`config.mk`:
```
export PLATFORM = ihp-sg13g2
export DESIGN_NAME = calc_key_sequencer
export DESIGN_NICKNAME = d
export VERILOG_FILES = /design/src/rtl/calc_key_sequencer.sv
export SDC_FILE = /design/constraint.sdc
export NUM_CORES = 1
export LEC_CHECK = 0
export BUFFER_PORTS_ARGS = -buffer_cell sg13g2_buf_2
export CORE_ASPECT_RATIO = 0.75
export CORE_UTILIZATION = 55
export CTS_BUF_LIST = sg13g2_buf_16
export DETAILED_ROUTE_END_ITERATION = 8
export PLACE_DENSITY = 0.75
export REMOVE_ABC_BUFFERS = 1
export SETUP_SLACK_MARGIN = 0.02
export SLEW_MARGIN = 20
export SYNTH_ARGS = -nofsm -noshare
export SYNTH_HDL_FRONTEND = slang
export SYNTH_SLANG_ARGS = --single-unit
```
`constraint.sdc`:
```
create_clock -name clk -period 2 [get_ports clk]
set_clock_uncertainty 0.2 [all_clocks]
set_input_delay 0.1 -clock clk [delete_from_list [all_inputs] [get_ports clk]]
set_output_delay 0.1 -clock clk [all_outputs]
set_load 0.05 [all_outputs]
```
`src/rtl/calc_key_sequencer.sv`:
```
// calc_key_sequencer: turns PS/2 set-2 scan bytes into calculator tokens
// (digit / operator / enter / clear). It handles break and extended prefixes,
// suppresses typematic repeats, abandons stalled prefixes and queues the
// tokens in a small FIFO.
module calc_key_sequencer #(
    parameter int FIFO_DEPTH     = 4,
    parameter int TIMEOUT_CYCLES = 1000000
) (
    input  logic       clk,
    input  logic       reset,
    input  logic [7:0] scan_code,
    input  logic       scan_ready,
    output logic       tok_valid,
    input  logic       tok_ready,
    output logic [1:0] tok_type,
    output logic [3:0] tok_val,
    output logic       err_pulse,
    output logic       overflow,
    output logic       timeout_pulse
);
    localparam int PW = $clog2(FIFO_DEPTH);
    localparam int TW = $clog2(TIMEOUT_CYCLES + 1);

    localparam logic [1:0] TT_DIGIT = 2'd0;
    localparam logic [1:0] TT_OP    = 2'd1;
    localparam logic [1:0] TT_ENTER = 2'd2;
    localparam logic [1:0] TT_CLEAR = 2'd3;

    typedef enum logic [1:0] {S_IDLE, S_BRK, S_EXT, S_EXT_BRK} state_t;

    // Make-code map: {recognised, type, value}
    function automatic logic [6:0] decode_make(input logic [7:0] c);
        case (c)
            8'h45:   decode_make = {1'b1, TT_DIGIT, 4'd0};
            8'h16:   decode_make = {1'b1, TT_DIGIT, 4'd1};
            8'h1E:   decode_make = {1'b1, TT_DIGIT, 4'd2};
            8'h26:   decode_make = {1'b1, TT_DIGIT, 4'd3};
            8'h25:   decode_make = {1'b1, TT_DIGIT, 4'd4};
            8'h2E:   decode_make = {1'b1, TT_DIGIT, 4'd5};
            8'h36:   decode_make = {1'b1, TT_DIGIT, 4'd6};
            8'h3D:   decode_make = {1'b1, TT_DIGIT, 4'd7};
            8'h3E:   decode_make = {1'b1, TT_DIGIT, 4'd8};
            8'h46:   decode_make = {1'b1, TT_DIGIT, 4'd9};
            8'h55:   decode_make = {1'b1, TT_OP,    4'd0};
            8'h4E:   decode_make = {1'b1, TT_OP,    4'd1};
            8'h5A:   decode_make = {1'b1, TT_ENTER, 4'd0};
            8'h76:   decode_make = {1'b1, TT_CLEAR, 4'd0};
            default: decode_make = 7'd0;
        endcase
    endfunction

    // Reset: asserts asynchronously, releases after two clock edges
    logic [1:0] rst_sync_q, rst_sync_d;
    logic       rst_n;
    assign rst_sync_d = {rst_sync_q[0], 1'b1};
    assign rst_n      = rst_sync_q[1];

    // Reset synchronizer register
    always_ff @(posedge clk or negedge reset) begin
        if (!reset) rst_sync_q <= '0;
        else        rst_sync_q <= rst_sync_d;
    end

    state_t              state_q, state_d;
    logic [7:0]          held_q, held_d;
    logic [TW-1:0]       tmo_q, tmo_d;
    logic                err_q, err_d;
    logic                tpls_q, tpls_d;
    logic                push;
    logic [5:0]          push_tok;
    logic [6:0]          mk;

    logic [FIFO_DEPTH-1:0][5:0] mem_q, mem_d;
    logic [PW-1:0]       wptr_q, wptr_d, rptr_q, rptr_d;
    logic [PW:0]         cnt_q, cnt_d;
    logic                ovf_q, ovf_d;
    logic                pop, full, do_push;

    // Decoder next state: prefix tracking, typematic filter, prefix timeout
    always_comb begin
        state_d  = state_q;
        held_d   = held_q;
        tmo_d    = tmo_q;
        err_d    = 1'b0;
        tpls_d   = 1'b0;
        push     = 1'b0;
        push_tok = '0;
        mk       = decode_make(scan_code);
        if (scan_ready) begin
            tmo_d = '0;
            case (state_q)
                S_IDLE: begin
                    if (scan_code == 8'hF0)      state_d = S_BRK;
                    else if (scan_code == 8'hE0) state_d = S_EXT;
                    else if (!mk[6])             err_d   = 1'b1;
                    else if (scan_code != held_q) begin
                        push     = 1'b1;
                        push_tok = mk[5:0];
                        held_d   = scan_code;
                    end
                end
                S_BRK: begin
                    state_d = S_IDLE;
                    if (scan_code == held_q) held_d = 8'h00;
                end
                S_EXT: begin
                    if (scan_code == 8'hF0) state_d = S_EXT_BRK;
                    else begin
                        state_d = S_IDLE;
                        if (scan_code == 8'h5A) begin
                            push     = 1'b1;
                            push_tok = {TT_ENTER, 4'd0};
                        end
                    end
                end
                default: state_d = S_IDLE;
            endcase
        end else if (state_q != S_IDLE) begin
            if (tmo_q == TW'(TIMEOUT_CYCLES - 1)) begin
                state_d = S_IDLE;
                tmo_d   = '0;
                tpls_d  = 1'b1;
            end else begin
                tmo_d = tmo_q + 1'b1;
            end
        end else begin
            tmo_d = '0;
        end
    end

    assign tok_valid = (cnt_q != '0);
    assign full      = (cnt_q == (PW+1)'(FIFO_DEPTH));
    assign pop       = tok_valid & tok_ready;
    assign tok_type  = tok_valid ? mem_q[rptr_q][5:4] : 2'd0;
    assign tok_val   = tok_valid ? mem_q[rptr_q][3:0] : 4'd0;

    // Token FIFO next state; a full FIFO still accepts a push when popping
    always_comb begin
        mem_d   = mem_q;
        wptr_d  = wptr_q;
        rptr_d  = rptr_q;
        cnt_d   = cnt_q;
        ovf_d   = ovf_q;
        do_push = push & (~full | pop);
        if (push & full & ~pop) ovf_d = 1'b1;
        if (do_push) begin
            mem_d[wptr_q] = push_tok;
            wptr_d        = wptr_q + 1'b1;
        end
        if (pop) rptr_d = rptr_q + 1'b1;
        case ({do_push, pop})
            2'b10:   cnt_d = cnt_q + 1'b1;
            2'b01:   cnt_d = cnt_q - 1'b1;
            default: cnt_d = cnt_q;
        endcase
    end

    assign err_pulse     = err_q;
    assign timeout_pulse = tpls_q;
    assign overflow      = ovf_q;

    // State registers
    always_ff @(posedge clk or negedge rst_n) begin
        if (!rst_n) begin
            state_q <= S_IDLE;
            held_q  <= 8'h00;
            tmo_q   <= '0;
            err_q   <= 1'b0;
            tpls_q  <= 1'b0;
            mem_q   <= '0;
            wptr_q  <= '0;
            rptr_q  <= '0;
            cnt_q   <= '0;
            ovf_q   <= 1'b0;
        end else begin
            state_q <= state_d;
            held_q  <= held_d;
            tmo_q   <= tmo_d;
            err_q   <= err_d;
            tpls_q  <= tpls_d;
            mem_q   <= mem_d;
            wptr_q  <= wptr_d;
            rptr_q  <= rptr_d;
            cnt_q   <= cnt_d;
            ovf_q   <= ovf_d;
        end
    end
endmodule

```
[Word-level counts from Yosys, hierarchy flattened]
Index checks and enable logic that the tools add are counted.
Storage, ports and cells
  bits of input ports: 12
  output and inout bits: 10
  register bits: 66
  memories kept: 0
  memory bits (writable): 0
  bits in read-only memories: 0
  latch bits: 0
Cells by class
  $lt $le $gt $ge: 3
  add/subtract/negate cells: 5
  reduce and logical (&&, ||, !) cells: 10
  mux-type cells: 49
  shift operators: 0
  bitwise operators: 7
  equality and inequality tests: 30
  divide/modulo/power cells: 0
  $mul: 0
Operator list (number)
  $pmux 7 s14: 1
  $mux 20: 3
  $mux 6: 9
  $eq 8x6->1 const B: 6
  $eq 8x7->1 const B: 6
  $mux 8: 5
  $bwmux 24: 1
  $add 20x1->20 const B: 1
  $eq 20x20->1 const B: 1
  $eq 8x5->1 const B: 2
  $eq 8x8->1 const B: 2
  $pmux 8 s2: 1
  $mux 1: 15
  $mux 2: 7
  $bmux 6 s2: 1
  $demux 6 s2: 1
  $pmux 6 s2: 1
  $ne 2x2->1 const B: 5
  $reduce_bool 2->1: 5
  $eq 8x8->1: 1
  $ne 8x8->1: 1
  $reduce_and 7->1: 1
  $lt 2x3->1 const B: 2
  $pmux 3 s2: 1
  18 further kinds: 25

[Depth between registers and ports, before layout]
Gate-level depths: netlist (run 1).
  depth after elaboration: 10
  gate-level depth with buffers: 10

[Worst setup path after synthesis (run 1)]
No wires, ideal clock.
  kind: reg2reg
  start: register tmo_q[0]
  end: register tmo_q[18]
  cell stages (with the launch flop): 10
  path buffers: 1
  arrival: 1.377 ns
  setup slack: 0.300 ns
  period minus slack after synthesis: 1.700 ns
  cells stage by stage: dfrbpq_1 and4_1 and3_2 and4_1 buf_2 and3_2 and3_2 nand3_1 xor2_1 nor2_1
On the way
  word-level cells in the longest chain between the ends: 4
  elaborated cells on any way between the ends: 5
  classes of those cells: 1 x add/sub; 1 x eq/ne; 3 x mux
RTL lines
  from (decl): RTL line 66  | logic [TW-1:0] tmo_q, tmo_d;
  from (signal assigned): RTL line 178  | tmo_q <= tmo_d;
  $add 20x1->20 or $eq 20x20->1 (tied branches): RTL line 124, 119
  $mux 20 (*): RTL line 119  | if (tmo_q == TW'(TIMEOUT_CYCLES - 1)) begin
  $mux 20 (*): RTL line 118  | end else if (state_q != S_IDLE) begin
  $mux 20 (*): RTL line 89  | if (scan_ready) begin
  net tmo_d[18]: RTL line 66
The timed path passes the listed nets; every way through them passes the cells marked *.
A chain may end at the register's enable or synchronous reset.

[Worst setup path after layout (run 1)]
  start: input port scan_code[2]
  end: register cnt_q[0]
On the way
  word-level cells in the longest chain between the ends: 10
  elaborated cells on any way between the ends: 31
  classes of those cells: 19 x eq/ne; 10 x mux; 1 x bitwise; 1 x reduce/logical
RTL lines
  from (decl): RTL line 11  | input logic [7:0] scan_code,
  $eq 8x7->1 (tied with other cells): RTL line 33  | case (c)
  $pmux 7 s14 or $mux 1 (tied branches): RTL line 33, 96
  $mux 1: RTL line 95  | else if (!mk[6]) err_d = 1'b1;
  $mux 1: RTL line 94  | else if (scan_code == 8'hE0) state_d = S_EXT;
  $mux 1: RTL line 93  | if (scan_code == 8'hF0) state_d = S_BRK;
  $pmux 1 s2 (*): RTL line 91  | case (state_q)
  $mux 1 (*): RTL line 89
  $and 1x1->1 (*): RTL line 144  | do_push = push & (~full | pop);
  $eq 2x1->1 or $eq 2x2->1 (tied branches): RTL line 151  | case ({do_push, pop})
  $pmux 3 s2 or $reduce_bool 2->1 (tied branches)
  to (signal assigned): RTL line 184  | cnt_q <= cnt_d;
  to (decl): RTL line 75  | logic [PW:0] cnt_q, cnt_d;
Every way passes the cells marked *; elsewhere a longest branch is shown, timed or not.

==> results.py, run 1 <==
metrics = {
    "place": {
        "port-buffer-count": 21,
        "globalplace.congestion": 0.476,
        "dpl.hpwl_microns": 7070,
    },
    "drt": {
        "wire_per_inst_microns": 23.3,
        "vias": 2627,
        "routed_wl_microns": 9970,
        "wl_metal3_microns": 4500,
        "drt_iter0_markers": 179,
        "metal2Wirelength_microns": 5330,
        "drt-pass1-iter-count": 4,
        "vias_per_cell": 6.14,
        "ant_nets": 0,
        "route.metal4.wl_microns": 138,
        "drc": 0,
    },
    "floorplanning": {
        "die-area_sq_um": 20400,
        "row_count": 24,
        "tap_cells": 0,
        "io_pins": 22,
        "die_width_microns": 159,
        "core_region_area_sq_um": 11200,
        "fp.dieH_microns": 128,
        "start_util_pct": 56.8,
    },
    "timing": {
        "fin_crit_sh_pct": 92.4,
        "tns_ns": 0,
        "drv_slew": 0,
        "slew-limit-headroom_pct": 85.5,
        "rsz0062_at_grt": "false",
        "fin_crit_ns": 1.85,
        "drv_fanout": 1,
        "hold_viol": 0,
        "fmax_mhz": 541,
        "tightest_slew_ns": 0.363,
        "setup_viol": 0,
    },
    "clock_network": {
        "clockRootBuffer": "buf_16",
        "cts_tree": "built",
        "cts_buffer_depth": 2,
        "clock-sinks": 66,
        "htreeDepth": 4,
        "clk_pin_slew_ns": 0.02,
        "cts-buffers-inserted": 17,
        "clock_latency_ns": 0.21,
    },
    "power": {
        "p_int_w": 0.00339,
        "power.switching_w": 0.000678,
        "seq_power_share_pct": 49.4,
        "finalPower_w": 0.00407,
        "p_comb_share_pct": 8.2,
        "clkPwrFrac_pct": 42.5,
        "powerDensity_nw_per_um2": 526,
        "power_switching_share_pct": 16.7,
        "p_leak_nw": 275,
        "irDropWorstVdd_mv": 6.74,
    },
    "grt": {
        "grt_pass1_vias": 2729,
        "antenna_found_initial": 0,
        "grt_overflow": 0,
        "grt.total_usage_pct": 7.14,
        "grt_pass1_wl_microns": 16300,
        "grt_max_degree": 17,
    },
    "setup_path": {
        "arrival_ns": 1.73,
        "worst_setup_path_end_kind": "flip-flop",
        "critPathMaxFanout": 8,
        "cp-start-kind": "input pin",
        "cp_data_required_time_ns": 1.89,
        "crit_type": "input pin to flip-flop",
    },
    "final_layout": {
        "regArea_sq_um": 3230,
        "most-common-layout-cells": "66 x dfrbpq_1, 31 x nor2_1, 31 x buf_1",
        "area_growth_syn_to_layout_pct": 21.2,
        "num-fill-cells": 511,
        "antenna_cells": 0,
        "fin_nets": 428,
        "utilization_pct": 68.9,
        "multi_input_area_sq_um": 2930,
        "layout_commonest_cell": "dfrbpq_1",
        "drive_above_1_share_pct": 13.1,
    },
    "outcome": {
        "violations": "max-fanout violations",
        "outcome": "complete, but fails checks",
    },
    "yosys": {
        "avgSynthCellArea_sq_um": 18.5,
        "synthDistinctLibCells": 35,
        "synth_cells": 345,
        "yosysWarnings": 1,
        "ys_seq_area_share_pct": 50.7,
        "synth_area_sq_um": 6380,
        "synth-seq-cells": 66,
    },
    "flow_run": {
        "maxCapViolations": 0,
    },
    "worst_hold_path": {
        "hold_path.class": "input pin to flip-flop",
    },
}
flip-flops by register name, indices dropped and copies added, names as in the netlist:
name,flops
wptr_q,2
held_q,8
rst_sync_q,2
state_q,2
cnt_q,3
err_pulse,1
rptr_q,2
mem_q,24
timeout_pulse,1
overflow,1
tmo_q,20
worst paths after layout:
check	startpoint	to	cells after the start	slack, ns
setup / recovery	scan_code[2]	cnt_q[0]$_DFFE_PN0P_	13	0.15
hold / removal	scan_code[5]	held_q[5]$_DFFE_PN0P_	4	0.02
setup reg to reg	tmo_q[0]$_DFF_PN0_	tmo_q[18]$_DFF_PN0_	8	0.16
hold reg to reg	overflow$_DFFE_PN0P_	overflow$_DFFE_PN0P_	1	0.08
max in group asynchronous	rst_sync_q[1]$_DFF_PN0_	overflow$_DFFE_PN0P_	3	0.78
min in group asynchronous	reset	rst_sync_q[0]$_DFF_PN0_	2	0.22
area by class of cell:
class,count,share of cell area (%)
tie,1,0.0938
clock buffer,17,9.97
inverter,10,0.704
sequential,66,41.8
clock inverter,14,0.985
timing repair buffer,68,8.54
multi-input combinational,252,37.9
Yosys cell counts:
cell type   n  area, sq um
a21o_1      1         12.7
a21oi_1     6         54.4
a21oi_2     1         14.5
a22oi_1     3         32.5
and2_1      4         36.3
and3_1      1         12.7
and3_2      3         38.1
and4_1      5         72.6
buf_1       6         43.5
buf_2       5         45.4
buf_4       5         72.6
dfrbpq_1   66         3230
inv_1      10         54.4
mux2_1     26          472
mux4_1      6          229
nand2_1    27          196
nand2_2     1         10.9
nand2b_1   15          136
nand2b_2    1         14.5
nand3_1    12          109
nand3b_1    6         76.2
nand4_1    10          109
nor2_1     31          225
nor2b_1    18          163
nor2b_2     3         38.1
nor3_1      9         81.6
nor4_1      6         65.3
nor4_2      1         21.8
o21ai_1    18          163
or2_1       1         9.07
or3_1       2         25.4
or4_1       1         14.5
tiehi       1         7.26
xnor2_1    21          305
xor2_1     13          189
worst max-delay path, stage by stage:
cell and delay, ns:
buf_2 0.09, dlygate4sd3_1 0.38, buf_1 0.10, xnor2_1 0.10, nand4_1 0.13, o21ai_1 0.16, and2_1 0.14, a21oi_2 0.04
buf_1 0.12, buf_4 0.11, nand4_1 0.05, nand4_1 0.11, a21oi_1 0.09
cell families after synthesis:
family / Yosys count / synth area share (%)
mux: 32 / 11.0
flops: 66 / 50.7
xor+xnor: 34 / 7.73
buf+inv: 26 / 3.38
compound gates: 29 / 4.35
simple gates: 157 / 22.8
other cells: 1 / 0.114
power groups by stage:
stage	combinational [W]	clock, W	sequential [W]
floorplan	0.000246	0	0.00201
global placement	0.000313	0	0.00202
detailed placement	0.000317	0	0.00202
CTS	0.000328	0.00175	0.00201
global route	0.000356	0.00181	0.00202
finish	0.000332	0.00173	0.00201
per-layer routing:
| layer | vias to the layer above | share of wire [%] | global-route usage [%] |
|---|---|---|---|
| Metal5 | - | 0 | 0 |
| Metal4 | 0 | 1.4 | 0 |
| Metal3 | 32 | 45 | 11.4 |
| Metal2 | 1199 | 53 | 18.2 |
| Metal1 | 1396 | - | - |
repair_timing:
| action | 4_1_cts | 5_1_grt |
|---|---|---|
| setup buffers | 0 | 4 |
| setup endpoints to repair | 0 | 21 |
| hold buffers | 10 | 0 |
| gates resized for setup | 0 | 4 |
| endpoints found under the hold margin | 15 | 0 |
through the flow:
step	setup slack [ns]	hold slack, ns	instance area (sq um)	instances
6_report	0.151	0.0234	7740	428
5_1_grt	0.0277	0.0529	7740	428
4_1_cts	0.0307	0.0157	7670	424
3_5_place_dp	0.0188	-0.00707	6660	383
3_3_place_gp	0.0676	-0.0104	6660	383
2_1_floorplan	0.241	-0.0164	6220	329
No activity file was read; power rests on OpenSTA's default activity.
==> run 2, diff against run 1 <==
==> constraint.sdc (replaced) <==
create_clock -name clk -period 2 [get_ports clk]
set_clock_uncertainty 0.2 [all_clocks]
set_input_delay 0.2 -clock clk [delete_from_list [all_inputs] [get_ports clk]]
set_output_delay 0.2 -clock clk [all_outputs]
set_load 0.05 [all_outputs]
==> run 2 against run 1 <==
Against the previous run: the run still ends with max-fanout violations unresolved; wire length increased by 3.0%; critical path depth shrank 1; first-iteration DRC count down 2.8%; flip-flop and latch count unchanged; combinational power decreased by 2%; register-to-register slack improved by 0.07 ns; die area unchanged; clock power about the same; setup slack improved by 0.055 ns; largest cell class unchanged.
==> results.py, run 2 (synthesis results as in run 1) <==
metrics = {
    "outcome": {
        "outcome": "complete, but fails checks",
        "violations": "max-fanout violations",
    },
    "setup_path": {
        "r2r_cells": 10,
        "r2r_setup_slack_ns": 0.23,
        "crit_type": "input pin to flip-flop",
        "r2r-end": "cnt_q[1]$_DFFE_PN0P_",
        "arrival_ns": 1.68,
        "critPathMaxFanout": 8,
        "crit_start": "scan_code[6]",
        "r2r_start": "held_q[6]$_DFFE_PN0P_",
        "cp-start-kind": "input pin",
        "cp_data_required_time_ns": 1.88,
        "crit_path_end": "cnt_q[1]$_DFFE_PN0P_",
        "worst_setup_path_end_kind": "flip-flop",
    },
    "final_layout": {
        "top_register": "mem_q",
        "antenna_cells": 0,
        "drive_above_1_share_pct": 12.9,
        "largest_reg_flops": 24,
        "area_growth_syn_to_layout_pct": 18.8,
        "multi_input_area_sq_um": 2930,
        "layout_commonest_cell": "dfrbpq_1",
        "num-fill-cells": 501,
        "most-common-layout-cells": "66 x dfrbpq_1, 31 x nor2_1, 28 x buf_1",
        "regArea_sq_um": 3230,
        "fin_nets": 419,
        "reg_top3": "mem_q (24), tmo_q (20), held_q (8)",
    },
    "drt": {
        "drt_iter0_markers": 174,
        "routed_wl_microns": 10300,
        "ant_nets": 0,
        "vias_per_cell": 6.32,
        "wire_per_inst_microns": 24.5,
        "drc": 0,
        "vias": 2647,
        "drt-pass1-iter-count": 4,
    },
    "floorplanning": {
        "core_region_area_sq_um": 11200,
        "fp.dieH_microns": 128,
        "start_util_pct": 56.8,
        "row_count": 24,
        "die_width_microns": 159,
        "io_pins": 22,
        "tap_cells": 0,
        "die-area_sq_um": 20400,
    },
    "clock_network": {
        "cts_resized": 0,
        "clockRootBuffer": "buf_16",
        "cts_tree": "built",
        "clock-sinks": 66,
        "cts-buffers-inserted": 17,
        "cts_buffer_depth": 2,
        "htreeDepth": 4,
        "cts_setup_buffers": 0,
        "clk_pin_slew_ns": 0.02,
        "clock_latency_ns": 0.21,
    },
    "flow_run": {
        "maxCapViolations": 0,
    },
    "timing": {
        "hold_viol": 0,
        "fmax_mhz": 557,
        "drv_fanout": 1,
        "fin_crit_sh_pct": 89.7,
        "slew-limit-headroom_pct": 85.5,
        "tightest_slew_ns": 0.363,
        "setup_viol": 0,
        "rsz0062_at_grt": "false",
        "fin_crit_ns": 1.79,
        "drv_slew": 0,
        "tns_ns": 0,
    },
    "grt": {
        "grt_pass1_wl_microns": 16600,
        "grt_pass1_vias": 2718,
        "grt.total_usage_pct": 7.26,
        "antenna_found_initial": 0,
        "grt_overflow": 0,
        "grt_max_degree": 17,
    },
    "power": {
        "powerDensity_nw_per_um2": 538,
        "irDropWorstVdd_mv": 5.86,
        "finalPower_w": 0.00408,
        "p_leak_nw": 286,
    },
    "worst_hold_path": {
        "hold_path.class": "input pin to flip-flop",
    },
    "place": {
        "port-buffer-count": 21,
        "dpl.hpwl_microns": 7230,
        "globalplace.congestion": 0.488,
    },
}
run 2: cell type report:
cell class	instances	area share (%)
clock buffers	17	10.2
multi-input cells	252	38.6
repair buffers	59	6.77
inverters	10	0.718
flip-flops and latches	66	42.6
tie cells	1	0.0957
clock inverters	14	1.01
run 2: through the flow:
step	worst slack, ns	hold WS (ns)	cells	util [%]	instance area [sq um]
after floorplan	0.141	-0.0164	329	-	6220
final	0.206	0.0235	419	67.5	7580
after CTS	0.229	0.0187	419	67.5	7580
after global routing	0.0931	0.0233	419	67.5	7580
after global placement	0.110	-0.0104	384	59.4	6670
after detailed placement	0.0625	-0.0104	384	59.4	6670
run 2: worst min-delay path by stage:
stage | from | to | cells after the start
floorplan | rst_sync_q[0]$_DFF_PN0_ | rst_sync_q[1]$_DFF_PN0_ | 0
global placement | rst_sync_q[0]$_DFF_PN0_ | rst_sync_q[1]$_DFF_PN0_ | 0
detailed placement | rst_sync_q[0]$_DFF_PN0_ | rst_sync_q[1]$_DFF_PN0_ | 0
CTS | scan_code[6] | held_q[6]$_DFFE_PN0P_ | 3
global route | scan_code[4] | held_q[4]$_DFFE_PN0P_ | 3
finish | scan_code[4] | held_q[4]$_DFFE_PN0P_ | 3
run 2: layer usage:
metal / wire length, microns / vias up / global-route usage (%)
Metal1: - / 1381 / -
Metal2: 5430 / 1227 / 18.6
Metal3: 4700 / 36 / 11.5
Metal4: 135 / 3 / 0
Metal5: 7 / - / 0
run 2: worst max-delay path: stages:
cell and delay [ns]:
buf_2 0.11, buf_1 0.15, nor2b_1 0.08, a22oi_1 0.14, o21ai_1 0.10, nor4_2 0.20, a21oi_2 0.10, buf_1 0.13
buf_1 0.15, nor3_1 0.15, a21oi_1 0.07, o21ai_1 0.09
run 2: repair_timing:
item / 4_1_cts / 5_1_grt
setup endpoints to repair: 0 / 0
hold buffers: 4 / 0
endpoints found under the hold margin: 5 / 0
run 2: where the power goes:
group | internal, W | switching [W]
Clock | 0.00124 | 0.000498
Sequential | 0.00192 | 0.0000924
Combinational | 0.000224 | 0.000103
Total | 0.00338 | 0.000694
